`src/rtl/stopwatch_top.sv`:
```
`timescale 1ns/1ps
// Six-digit MM.SS.cc stopwatch with debounced buttons and a multiplexed 7-segment driver.
// Latency: display outputs registered, one clock after a scan or digit change; press ~DEBOUNCE+2 cycles.
// Backpressure: none; free-running datapath, button presses are single-cycle pulses.

// Button conditioner: 2-FF synchronizer, debounce, falling-edge press pulse.
module stopwatch_btn #(
    parameter int DEBOUNCE = 500_000
) (
    input  logic clk,
    input  logic rst_n,
    input  logic i_btn,
    output logic o_press
);
    localparam int DW = (DEBOUNCE > 1) ? $clog2(DEBOUNCE) : 1;

    logic          r_sync1;
    logic          r_sync2;
    logic          r_level;
    logic          r_level_d;
    logic [DW-1:0] r_cnt;

    // Bring the asynchronous button level into the clk domain (idle high).
    always_ff @(posedge clk or negedge rst_n) begin
        if (!rst_n) begin
            r_sync1 <= 1'b1;
            r_sync2 <= 1'b1;
        end else begin
            r_sync1 <= i_btn;
            r_sync2 <= r_sync1;
        end
    end

    // Accept a new level only after it has differed for DEBOUNCE consecutive cycles.
    always_ff @(posedge clk or negedge rst_n) begin
        if (!rst_n) begin
            r_level   <= 1'b1;
            r_level_d <= 1'b1;
            r_cnt     <= '0;
        end else begin
            r_level_d <= r_level;
            if (r_sync2 != r_level) begin
                if (r_cnt == DW'(DEBOUNCE - 1)) begin
                    r_level <= r_sync2;
                    r_cnt   <= '0;
                end else begin
                    r_cnt <= r_cnt + 1'b1;
                end
            end else begin
                r_cnt <= '0;
            end
        end
    end

    assign o_press = r_level_d & ~r_level;
endmodule

module stopwatch_top #(
    parameter int TICK_DIV = 1_000_000,
    parameter int SCAN_DIV = 100_000,
    parameter int DEBOUNCE = 500_000
) (
    input  logic       clk,
    input  logic       rst_n,
    input  logic       Clear,
    input  logic       start_stop,
    output logic [5:0] sm_bit,
    output logic [7:0] sm_seg
);
    localparam int TW = (TICK_DIV > 1) ? $clog2(TICK_DIV) : 1;
    localparam int SW = (SCAN_DIV > 1) ? $clog2(SCAN_DIV) : 1;

    logic          w_clr_press;
    logic          w_ss_press;
    logic          w_tick;
    logic          r_running;
    logic [TW-1:0] r_presc;
    logic [3:0]    r_c0, r_c1, r_s0, r_s1, r_m0, r_m1;
    logic [SW-1:0] r_scan_cnt;
    logic [2:0]    r_scan_idx;
    logic [3:0]    w_digit;
    logic          w_dp_n;
    logic [5:0]    w_sel;
    logic [6:0]    w_seg;

    stopwatch_btn #(.DEBOUNCE(DEBOUNCE)) u_clr (
        .clk     (clk),
        .rst_n   (rst_n),
        .i_btn   (Clear),
        .o_press (w_clr_press)
    );

    stopwatch_btn #(.DEBOUNCE(DEBOUNCE)) u_ss (
        .clk     (clk),
        .rst_n   (rst_n),
        .i_btn   (start_stop),
        .o_press (w_ss_press)
    );

    assign w_tick = r_running && (r_presc == TW'(TICK_DIV - 1));

    // Run state and 10 ms prescaler; Clear overrides a simultaneous start/stop press.
    always_ff @(posedge clk or negedge rst_n) begin
        if (!rst_n) begin
            r_running <= 1'b0;
            r_presc   <= '0;
        end else if (w_clr_press) begin
            r_running <= 1'b0;
            r_presc   <= '0;
        end else begin
            if (w_ss_press) begin
                r_running <= ~r_running;
            end
            if (r_running) begin
                r_presc <= w_tick ? '0 : r_presc + 1'b1;
            end
        end
    end

    // BCD time counters with ripple carry; 59.59.99 rolls over to 00.00.00.
    always_ff @(posedge clk or negedge rst_n) begin
        if (!rst_n) begin
            {r_m1, r_m0, r_s1, r_s0, r_c1, r_c0} <= '0;
        end else if (w_clr_press) begin
            {r_m1, r_m0, r_s1, r_s0, r_c1, r_c0} <= '0;
        end else if (w_tick) begin
            if (r_c0 != 4'd9) begin
                r_c0 <= r_c0 + 4'd1;
            end else begin
                r_c0 <= 4'd0;
                if (r_c1 != 4'd9) begin
                    r_c1 <= r_c1 + 4'd1;
                end else begin
                    r_c1 <= 4'd0;
                    if (r_s0 != 4'd9) begin
                        r_s0 <= r_s0 + 4'd1;
                    end else begin
                        r_s0 <= 4'd0;
                        if (r_s1 != 4'd5) begin
                            r_s1 <= r_s1 + 4'd1;
                        end else begin
                            r_s1 <= 4'd0;
                            if (r_m0 != 4'd9) begin
                                r_m0 <= r_m0 + 4'd1;
                            end else begin
                                r_m0 <= 4'd0;
                                if (r_m1 != 4'd5) begin
                                    r_m1 <= r_m1 + 4'd1;
                                end else begin
                                    r_m1 <= 4'd0;
                                end
                            end
                        end
                    end
                end
            end
        end
    end

    // Digit scan: hold each digit for SCAN_DIV cycles, index 0..5 wrapping.
    always_ff @(posedge clk or negedge rst_n) begin
        if (!rst_n) begin
            r_scan_cnt <= '0;
            r_scan_idx <= 3'd0;
        end else if (r_scan_cnt == SW'(SCAN_DIV - 1)) begin
            r_scan_cnt <= '0;
            r_scan_idx <= (r_scan_idx == 3'd5) ? 3'd0 : r_scan_idx + 3'd1;
        end else begin
            r_scan_cnt <= r_scan_cnt + 1'b1;
        end
    end

    // Select the scanned digit, its decimal point and enable, and decode segments.
    always_comb begin
        w_digit = 4'hF;
        w_dp_n  = 1'b1;
        w_sel   = 6'b000001 << r_scan_idx;
        case (r_scan_idx)
            3'd0: w_digit = r_c0;
            3'd1: w_digit = r_c1;
            3'd2: begin w_digit = r_s0; w_dp_n = 1'b0; end
            3'd3: w_digit = r_s1;
            3'd4: begin w_digit = r_m0; w_dp_n = 1'b0; end
            3'd5: w_digit = r_m1;
            default: w_digit = 4'hF;
        endcase
        case (w_digit)
            4'd0: w_seg = 7'h40;
            4'd1: w_seg = 7'h79;
            4'd2: w_seg = 7'h24;
            4'd3: w_seg = 7'h30;
            4'd4: w_seg = 7'h19;
            4'd5: w_seg = 7'h12;
            4'd6: w_seg = 7'h02;
            4'd7: w_seg = 7'h78;
            4'd8: w_seg = 7'h00;
            4'd9: w_seg = 7'h10;
            default: w_seg = 7'h7F;
        endcase
    end

    // Register enable and segments together so they always describe the same digit.
    always_ff @(posedge clk or negedge rst_n) begin
        if (!rst_n) begin
            sm_bit <= 6'b111110;
            sm_seg <= 8'hC0;
        end else begin
            sm_bit <= ~w_sel;
            sm_seg <= {w_dp_n, w_seg};
        end
    end
endmodule

```
`config.mk`:
```
export PLATFORM = asap7
export DESIGN_NAME = stopwatch_top
export DESIGN_NICKNAME = d
export VERILOG_FILES = /design/src/rtl/stopwatch_top.sv
export SDC_FILE = /design/constraint.sdc
export NUM_CORES = 1
export LEC_CHECK = 0
export ABC_AREA = 1
export BUFFER_PORTS_ARGS = -buffer_cell BUFx2_ASAP7_75t_R
export CORE_MARGIN = 1.5
export CORE_UTILIZATION = 55
export CORNER = BC
export DETAILED_ROUTE_END_ITERATION = 8
export PLACE_DENSITY_LB_ADDON = 0.3
export SYNTH_ARGS = -nofsm -noshare
export SYNTH_HDL_FRONTEND = slang
export SYNTH_SLANG_ARGS = --single-unit
export TNS_END_PERCENT = 10
```
`constraint.sdc`:
```
# times in ps, capacitances in fF
create_clock -name clk -period 670 [get_ports clk]
set_clock_uncertainty 20 [all_clocks]
set_input_delay 134 -clock clk [delete_from_list [all_inputs] [get_ports clk]]
set_output_delay 134 -clock clk [all_outputs]
set_load 2 [all_outputs]
```
Yosys cells after proc, flatten, opt, wreduce, memory -nomap -nowiden

Memory sizes are Yosys's and may differ from the RTL's. A register that Yosys moved wholly into a read port is not among the register bits.
Index checks and enable logic that the tools add are counted.

Register bits after elaboration: 125
Output and inout port bits: 14
Input bits: 4
ROM bits: 112
Logic and storage cells: 123
Memories kept: 1

Multiplexer cells: 46
$add $sub $neg: 11
Reductions and logical operators: 14
Equal/unequal tests: 22
Shifts and indexed selects: 1
Bitwise operators: 6

Memories:

| memory           | depth | bits a word | read ports | clocked after memory_dff | wr ports | RTL line | text |
|---|---|---|---|---|---|---|---|
| (name not given) | 16    | 7           | 1          | 1                        | 0        | 187      | `case (w_digit)` |

Operators with widths:

| cell                  | count |
|---|---|
| $mux 4                | 33 |
| $mux 19               | 4 |
| $mux 20               | 3 |
| $add 19x1->19 const B | 2 |
| $eq 19x19->1 const B  | 2 |
| $add 4x1->4 const B   | 6 |
| $pmux 4 s6            | 1 |
| $add 20x1->20 const B | 1 |
| $eq 20x20->1 const B  | 1 |
| $add 17x1->17 const B | 1 |
| $eq 17x17->1 const B  | 1 |
| $mux 17               | 1 |
| $ne 4x4->1 const B    | 4 |
| $ne 2x1->1 const B    | 5 |
| $ne 4x3->1 const B    | 2 |
| $eq 3x2->1 const B    | 2 |
| $eq 3x3->1 const B    | 2 |
| $not 6->6             | 1 |
| $reduce_and 2->1      | 3 |
| $reduce_and 6->1      | 1 |
| $reduce_bool 2->1     | 3 |
| $shl 1x3->6 const A   | 1 |
| $reduce_and 5->1      | 1 |
| $reduce_and 4->1      | 1 |
| other kinds (12)      | 18 |

Longest topological paths before layout

Gate-level depths: netlist of the first run.

Word-level depth: 9
Depth in mapped cells: 12
Depth with buffers taken out: 10

By module

From an unflattened synthesis of the first run, not the netlist that was laid out.

Cell total of the unflattened synthesis: 854
Area total of the unflattened synthesis: 116.538 um2

By module, submodules not included:

| module        | cells an instance | instances | sequential area each (um2) | area an instance (um2) |
|---|---|---|---|---|
| stopwatch_top | 558               | 1         | 29.947                     | 75.247 |
| stopwatch_btn | 148               | 2         | 8.719                      | 20.645 |

Worst setup path before layout of the first run

No wires, ideal clock.

Kind: register to register
Start point: register r_scan_idx[1]
End point: register sm_seg[6]
Path slack: 439.4 ps
Path buffers: 1
Period minus slack after synthesis: 230.6 ps
Cell stages (with the launch flop): 10
Library setup time: 15.0 ps
Arrival time: 195.6 ps
Required time: 635.0 ps
Cells stage by stage: DFFASRHQNx1 > BUFx12f > NAND2x2 > NOR2x2 > NAND2x1 > NAND3x1 > NOR2x2 > NAND2x2 > XOR2x1 > NAND2x2

Longest elaborated chain between the ends: 2
Elaborated cells on any way between the ends: 7
Classes of those cells: eq/ne: 5; mux: 1; reduce/logical: 1

Ends and longest elaborated chain:

| item                                     | RTL line | text |
|---|---|---|
| start: declaration                       | 80       | `logic [2:0] r_scan_idx;` |
| start signal: assignment                 | 167      | `r_scan_idx <= (r_scan_idx == 3'd5) ? 3'd0 : r_scan_idx + 3'd1;` |
| $eq 3x3->1, or another cell as far along | 178      | `case (r_scan_idx)` |
| $pmux 4 s6 (*)                           | 178      |  |
| end: declaration                         | 68       | `output logic [7:0] sm_seg` |

Every way passes the cells marked *; elsewhere a longest branch is shown, timed or not.
A chain may end at the register's enable or synchronous reset.

Final worst setup path of the first run

Start point: register r_scan_idx[2]
End point: register sm_seg[5]

The elaborated chain is that of the path after synthesis.

==> flow_summary.json, run 1 <==
{
  "status": "complete, no violations",
  "ir_drop_uv": 1790,
  "reg2reg_slack_ps": 338,
  "postSynthRegisterBits": 125,
  "synthTopCellsByCount": "126 x INVx1, 125 x DFFASRHQNx1, 118 x NOR2x1",
  "htreeDepth": 4,
  "final-max-slew-violation-count": 0,
  "setup-violations-final": 0,
  "setup_tns_ps": 0,
  "synth_top_area_cell": "DFFASRHQNx1",
  "num_rows": 52,
  "dpl_worst_slack_ps": 342,
  "dr.pass1.iters": 2,
  "synth.yosys.seq_area_share_pct": 42.2,
  "postRouteAntennaNets": 0,
  "die_w_um": 17.3,
  "cap_violations": 0,
  "min_to": "u_ss.r_sync2",
  "coreArea_um2": 200,
  "avgSynthCellArea_um2": 0.138,
  "utilization_pct": 62.4,
  "num_antenna_cells": 0,
  "cts_tree": "done",
  "routabilityCongestion": 0.533,
  "ctsHoldBuffers": 0,
  "grt_pass1_wl_mm": 2.89,
  "path_max_fanout": 16,
  "hold_path_class": "reg -> reg",
  "cts-buffers-inserted": 17,
  "yosysUniqueCellTypes": 38,
  "ys_warn_count": 2,
  "worstSkewPairLatency_ps": 63,
  "worstSetupPathType": "reg -> reg",
  "via_count": 6914,
  "yosys-top-cells-area": "DFFASRHQNx1 42%, NOR2x1 9.2%, NAND2x1 7.8%",
  "reg2regPathDepth": 10,
  "post_drt_via_cell_ratio": 6.45,
  "nets": 960,
  "dpl.hpwl_mm": 1.24,
  "clk_pin_slew_ps": 11,
  "finalCriticalPeriod_ps": 332,
  "crit_slowest_cell": "DFFASRHQNx1",
  "rsz0062_at_grt": "no",
  "drcViolationCount": 0,
  "synth_top_area_share_pct": 42.2,
  "cts_root_buf": "BUFx4",
  "cts_buffer_depth": 2,
  "fmax_mhz": 3010,
  "place_area_um2": 120,
  "startpoint_type": "flop",
  "yosys_most_used_dff": "DFFASRHQNx1",
  "drive_above_1_share_pct": 16.4,
  "power.leakage_uw": 0.0618,
  "min_path_cells": 1,
  "worstSetupEndpointType": "flop",
  "grt_max_degree": 65,
  "required_ps": 697,
  "cts_setup_buffers": 0,
  "r2r-start": "r_scan_idx[2]",
  "cts_sinks": 125,
  "fin_crit_sh_pct": 49.6,
  "worst_slew_pin_slew_ps": 210,
  "grt_pass1_vias": 6391,
  "whs_ps": 11.7,
  "setup_ws_ps": 338,
  "synthArstFlopShare_pct": 100,
  "hold_viol_final": 0,
  "fin_area_um2": 125,
  "grtUsageTotal_pct": 7.12,
  "maxSlewHeadroom_pct": 34.3,
  "fp.dieArea_um2": 299,
  "drt_wl_total_mm": 1.67,
  "wire_per_inst_um": 1.56,
  "num-fill-cells": 1089,
  "crit_chain": "INVx2 -> NOR2x1 -> NAND3x1 -> INVx1 -> NOR2x1 -> NAND2x2 -> NOR2x2 -> NOR2x2 -> NAND2x1 -> NAND2x2",
  "fp.dieH_um": 17.3,
  "start_util_pct": 56.1,
  "grt_overflow": 0,
  "drt_iter0_markers": 107,
  "crit_arrival_ps": 359,
  "area_delta_synth_final_pct": 11.2,
  "netlist_area_um2": 112,
  "cpPeakStageDelay_ps": 110,
  "post_cts_resize_count": 0,
  "numPortBuffers": 17,
  "r2r-end": "sm_seg[5]",
  "power_density_mw_per_mm2": 3920,
  "yosysMostFrequentCell": "INVx1",
  "syn_inst": 815,
  "min_from": "u_ss.r_sync1",
  "io_pins": 18
}
==> worst max path at each step <==
stage | start | endpoint | slack (ps)
2_1_floorplan | r_scan_idx[1] | sm_seg[6] | 439
3_3_place_gp | r_scan_idx[2] | sm_seg[5] | 346
3_5_place_dp | r_scan_idx[2] | sm_seg[5] | 342
4_1_cts | r_scan_idx[2] | sm_seg[5] | 340
5_1_grt | r_scan_idx[2] | sm_seg[5] | 327
6_report | r_scan_idx[2] | sm_seg[5] | 338
==> critical path: cells and delay by family, from the launching register on <==
family,cells,cell delay [ps]
flip-flops,1,110
AND/OR/NAND/NOR,8,115
buffers and inverters,2,67
==> metrics by stage <==
step	instances	total power (µW)
after floorplan	939	181
final	1072	489
after global routing	1072	503
after global placement	1041	188
after CTS	1072	492
after detailed placement	1041	188
==> power breakdown <==
group	total, µW	switching, µW	leakage (µW)	internal [µW]
Sequential	166	1.09	0.0129	165
Clock	305	120	0.00454	185
Combinational	18.7	15.7	0.0444	3.00
Total	489	137	0.0618	352
==> kinds of logic after synthesis <==
family / count (synthesis) / synth area share (%)
simple gates: 394 / 35.5
compound gates: 116 / 11.4
other cells: 1 / 0.0389
buf+inv: 155 / 7.51
flops: 125 / 42.2
xor+xnor: 24 / 3.45
==> cell type report <==
cell class | instances | area, µm² | share of cell area [%]
Clock inverter | 8 | 0.671 | 0.537
Multi-Input combinational cell | 534 | 56.5 | 45.2
Sequential cell | 125 | 47.4 | 37.9
Timing Repair Buffer | 19 | 1.43 | 1.14
Tie cell | 125 | 5.47 | 4.38
Tap cell | 104 | 3.03 | 2.43
Inverter | 134 | 6.15 | 4.92
Clock buffer | 23 | 4.33 | 3.47
==> flip-flops by register name, indices dropped and copies added, names as in the netlist, 6 cells and up <==
register and cells:
u_ss.r_cnt 19, sm_seg 8, r_scan_cnt 17, r_presc 20
sm_bit 6, u_clr.r_cnt 19
==> placed cells by master, fill, tap and decap left out, drive strengths merged, types with 3 or more instances in the layout <==
master,count
AO21,33
NAND2,114
NOR3,10
INV,142
NOR2,130
NAND3,33
XOR2,23
OR4,15
BUF,42
AND4,7
AOI211,4
AND3,50
OR5,3
DFFASRHQN,125
AOI21,19
AND2,28
TIEHI,125
OAI21,38
OA21,16
OR2,4
==> metal layers <==
| metal | share of wire, % | track usage [%] | vias up | routed length [µm] |
|---|---|---|---|---|
| M1 | - | - | 2724 | - |
| M7 | 0 | 0 | - | 0 |
| M3 | 51 | 14.3 | 270 | 850 |
| M2 | 42 | 17.0 | 3899 | 694 |
| M4 | 6.3 | 2.06 | 21 | 106 |
| M5 | 1.2 | 1.33 | 0 | 20 |
| M6 | 0 | 0 | 0 | 0 |
No activity file was read; power rests on OpenSTA's default activity.
==> run 2: changes to the inputs <==
- clock period: 670 -> 300 ps (I/O delays scaled with it)
==> run 2 against run 1 <==
- global-route usage is 0.075 points higher
- core utilization is 1.1 points higher
- fmax is 18% higher
- via count is 0.35% higher
- largest power group unchanged
==> flow_summary.json, run 2 (synthesis results as in run 1) <==
{
  "final_common_cell": "INVx1",
  "whs_ps": 6.77,
  "coreArea_um2": 200,
  "via_count": 6938,
  "cp_common_cell": "NAND2x2",
  "setup-violations-final": 0,
  "cpLargestDelayFamily": "simple AND/OR/NAND/NOR gates",
  "worst_slew_pin_slew_ps": 149,
  "cts_sinks": 125,
  "crit_buf_inv": 0,
  "r2r-end": "sm_seg[6]",
  "num_antenna_cells": 0,
  "regMostFlops": "r_presc",
  "dpl.hpwl_mm": 1.29,
  "status": "complete, no violations",
  "area_delta_synth_final_pct": 13.1,
  "power_density_mw_per_mm2": 8480,
  "r2r-start": "r_scan_idx[1]",
  "nets": 984,
  "die_w_um": 17.3,
  "post_drt_via_cell_ratio": 6.32,
  "grt_overflow": 0,
  "worstSetupEndpointType": "flop",
  "drive_above_1_share_pct": 18.5,
  "fin_crit_sh_pct": 94.1,
  "cpPeakStageDelay_ps": 79,
  "grt_max_degree": 48,
  "cts_setup_buffers": 0,
  "reg2reg_slack_ps": 18,
  "crit_slowest_cell": "DFFASRHQNx1",
  "cts_root_buf": "BUFx4",
  "maxSlewHeadroom_pct": 53.5,
  "drcViolationCount": 0,
  "wire_per_inst_um": 1.53,
  "hold_viol_final": 0,
  "cts_buffer_depth": 2,
  "io_pins": 18,
  "postRouteAntennaNets": 0,
  "cts_tree": "done",
  "rsz0062_at_grt": "no",
  "dr.pass1.iters": 3,
  "reg2regPathDepth": 8,
  "worstSetupPathType": "reg -> reg",
  "finalCriticalPeriod_ps": 282,
  "htreeDepth": 4,
  "final-max-slew-violation-count": 0,
  "setup_tns_ps": 0,
  "start_util_pct": 56.1,
  "largest_register_ffs": 20,
  "routabilityCongestion": 0.548,
  "drt_iter0_markers": 86,
  "path_max_fanout": 8,
  "required_ps": 327,
  "grtUsageTotal_pct": 7.19,
  "startpoint_type": "flop",
  "hold_path_class": "in -> async",
  "most-common-layout-cells": "126 x INVx1, 125 x DFFASRHQNx1, 125 x TIEHIx1",
  "fp.dieH_um": 17.3,
  "power.leakage_uw": 0.0641,
  "cap_violations": 0,
  "numPortBuffers": 17,
  "cts-buffers-inserted": 17,
  "top_regs": "r_presc: 20 flops, u_clr.r_cnt: 19 flops, u_ss.r_cnt: 19 flops",
  "drt_wl_total_mm": 1.68,
  "grt_pass1_wl_mm": 2.93,
  "crit_arrival_ps": 309,
  "fp.dieArea_um2": 299,
  "fmax_mhz": 3540,
  "clk_pin_slew_ps": 13,
  "num_rows": 52,
  "grt_pass1_vias": 6430,
  "post_cts_resize_count": 0,
  "critPathLaunch": "r_scan_idx[1]",
  "crit_chain": "NAND2x2 -> NOR2x2 -> NAND2x1 -> NAND3x1 -> NOR2x2 -> NAND2x2 -> XOR2x1 -> NAND2x2",
  "ir_drop_uv": 5420,
  "worstSkewPairLatency_ps": 62,
  "ctsHoldBuffers": 7
}
-- run 2: cell count changes in the layout (fill, tap and decap cells not counted), sizes merged --
| cell | previous run | this run |
|---|---|---|
| BUF | 42 | 61 |
| INV | 142 | 147 |
| CKINVDC | 0 | 1 |
-- run 2: layout make-up --
cell class / count / area, µm²
clock buffer: 18 / 3.54
clock inverter: 14 / 1.55
fill: 1063 / 73.1
inverter: 134 / 6.15
multi-input combinational: 534 / 56.5
sequential: 125 / 47.4
tap: 104 / 3.03
tie: 125 / 5.47
timing repair buffer: 43 / 3.47
-- run 2: per-stage QoR --
step	worst slack [ps]	cell area [µm²]	cells	util (%)	power (µW)
5_1_grt	9.26	127	1097	63.5	1110
6_report	17.8	127	1097	63.5	1080
4_1_cts	19.2	127	1096	63.5	1080
2_1_floorplan	69.4	118	939	-	404
3_5_place_dp	24.0	121	1057	60.7	422
3_3_place_gp	27.4	121	1057	60.7	422
-- run 2: per-layer routing --
metal / track usage [%] / up-vias / routed length [µm]
M1: - / 2775 / -
M2: 17.2 / 3889 / 690
M3: 14.8 / 253 / 866
M4: 1.57 / 21 / 99
M5: 1.50 / 0 / 21
M6: 0 / 0 / 0
M7: 0 / - / 0
-- run 2: report_power, final --
part / switching (µW) / internal (µW)
registers: 2.47 / 367
clock network: 300 / 361
logic: 36.2 / 10.1
-- run 2: worst max path at each step --
stage                           end  cells past startpoint
after detailed placement  sm_seg[6]                      8
after CTS                 sm_seg[6]                      8
final                     sm_seg[6]                      8
after floorplan           sm_seg[6]                      9
after global placement    sm_seg[6]                      8
after global routing      sm_seg[6]                      8
-- run 2: worst reg2reg max path, stage delays in order, from the launching register on --
cell         delay [ps]
DFFASRHQNx1          79
NAND2x2              50
NOR2x2               26
NAND2x1              17
NAND3x1              12
NOR2x2               15
NAND2x2              16
XOR2x1               24
NAND2x2               9
==> run 3: changes to the inputs <==
- HOLD_SLACK_MARGIN: unset -> 8.0
==> run 3 against run 2 <==
- cell count barely moved
- setup slack better by 0.74 ps
- global-route usage about the same
- highest routed layer unchanged
==> flow_summary.json, run 3 (synthesis results as in run 1) <==
{
  "status": "complete, no violations",
  "drive_above_1_share_pct": 18.6,
  "hold_path_class": "reg -> reg",
  "power.leakage_uw": 0.0641,
  "cts_root_buf": "BUFx4",
  "cts_tree": "done",
  "fin_crit_sh_pct": 93.8,
  "path_max_fanout": 8,
  "final-max-slew-violation-count": 0,
  "num-fill-cells": 1062,
  "regMostFlops": "r_presc",
  "drcViolationCount": 0,
  "setup_ws_ps": 18.5,
  "required_ps": 327,
  "nets": 985,
  "num_rows": 52,
  "drt_wl_total_mm": 1.68,
  "power_uw": 1080,
  "fmax_mhz": 3550,
  "r2r-start": "r_scan_idx[1]",
  "maxSlewHeadroom_pct": 56.4,
  "setup-violations-final": 0,
  "clk_pin_slew_ps": 14,
  "grtUsageTotal_pct": 7.20,
  "fp.dieH_um": 17.3,
  "rsz0062_at_grt": "no",
  "worstSetupPathType": "reg -> reg",
  "reg2regPathDepth": 8,
  "fp.dieArea_um2": 299,
  "cap_violations": 0,
  "grt_pass1_wl_mm": 2.94,
  "startpoint_type": "flop",
  "worstSetupEndpointType": "flop",
  "routabilityCongestion": 0.548,
  "largest_register_ffs": 20,
  "cts-buffers-inserted": 17,
  "postRouteAntennaNets": 0,
  "wire_per_inst_um": 1.53,
  "via_count": 6926,
  "worstSkewPairLatency_ps": 62,
  "finalCriticalPeriod_ps": 282,
  "whs_ps": 11.3,
  "r2r-end": "sm_seg[6]",
  "utilization_pct": 63.5,
  "ir_drop_uv": 5420,
  "power_density_mw_per_mm2": 8470,
  "reg2reg_slack_ps": 18,
  "post_drt_via_cell_ratio": 6.31,
  "coreArea_um2": 200,
  "die_w_um": 17.3,
  "area_delta_synth_final_pct": 13.2,
  "crit_arrival_ps": 309,
  "setup_tns_ps": 0,
  "dr.pass1.iters": 3,
  "numPortBuffers": 17,
  "dpl.hpwl_mm": 1.29,
  "critPathLaunch": "r_scan_idx[1]",
  "io_pins": 18,
  "htreeDepth": 4,
  "grt_overflow": 0,
  "num_antenna_cells": 0,
  "crit_end": "sm_seg[6]",
  "drt_iter0_markers": 97,
  "grt_max_degree": 47,
  "worst_slew_pin_slew_ps": 140,
  "cts_buffer_depth": 2,
  "cts_sinks": 125,
  "dpl_worst_slack_ps": 24.0,
  "grt_pass1_vias": 6435,
  "hold_viol_final": 0,
  "top_regs": "r_presc: 20 flops, u_clr.r_cnt: 19 flops, u_ss.r_cnt: 19 flops",
  "start_util_pct": 56.1,
  "most-common-layout-cells": "126 x INVx1, 125 x DFFASRHQNx1, 125 x TIEHIx1",
  "final_common_cell": "INVx1"
}
[run 3: critical path, cell delays in order, from the launching register on]
cell,delay [ps]
DFFASRHQNx1,79
NAND2x2,48
NOR2x2,25
NAND2x1,16
NAND3x1,12
NOR2x2,15
NAND2x2,16
XOR2x1,23
NAND2x2,9
[run 3: what timing repair did]
item / CTS / global route
hold endpoints to repair: 31 / 2
hold buffers: 8 / 1
gates resized for setup: 0 / 0
setup buffers: 0 / 0
[run 3: stage by stage]
stage / instance area, µm² / cells
finish: 127 / 1098
global route: 127 / 1098
CTS: 127 / 1097
detailed placement: 121 / 1057
global placement: 121 / 1057
floorplan: 118 / 939
[run 3: how the worst min path moves through the flow]
stage | start | endpoint | slack [ps] | depth (start not counted)
6_report | u_clr.r_sync1 | u_clr.r_sync2 | 11 | 1
5_1_grt | start_stop | u_ss.r_sync1 | 11 | 4
4_1_cts | rst_n | r_scan_idx[1] | 9 | 2
3_5_place_dp | u_clr.r_sync1 | u_clr.r_sync2 | 11 | 1
3_3_place_gp | u_clr.r_sync1 | u_clr.r_sync2 | 11 | 1
2_1_floorplan | u_clr.r_sync1 | u_clr.r_sync2 | 11 | 1
[run 3: metal layers]
metal | wire length (µm) | part of all wire, % | GRT usage [%] | vias up
M3 | 865 | 52 | 14.8 | 243
M5 | 21 | 1.3 | 1.50 | 0
M1 | - | - | - | 2777
M7 | 0 | 0 | 0 | -
M4 | 95 | 5.7 | 1.57 | 21
M2 | 693 | 41 | 17.2 | 3885
M6 | 0 | 0 | 0 | 0
[run 3: cell type report]
class / instances / area (µm²) / share of cell area, %
clock buffers: 18 / 3.54 / 2.79
multi-input cells: 534 / 56.5 / 44.4
repair buffers: 44 / 3.54 / 2.79
well taps: 104 / 3.03 / 2.39
flip-flops and latches: 125 / 47.4 / 37.3
clock inverters: 14 / 1.55 / 1.22
tie cells: 125 / 5.47 / 4.30
inverters: 134 / 6.15 / 4.84
[run 3: power breakdown]
group          leakage (µW)  internal (µW)  switching, µW
Combinational        0.0468           10.4           36.3
Sequential           0.0129            367           2.47
Clock               0.00440            361            299
Total                0.0641            738            338
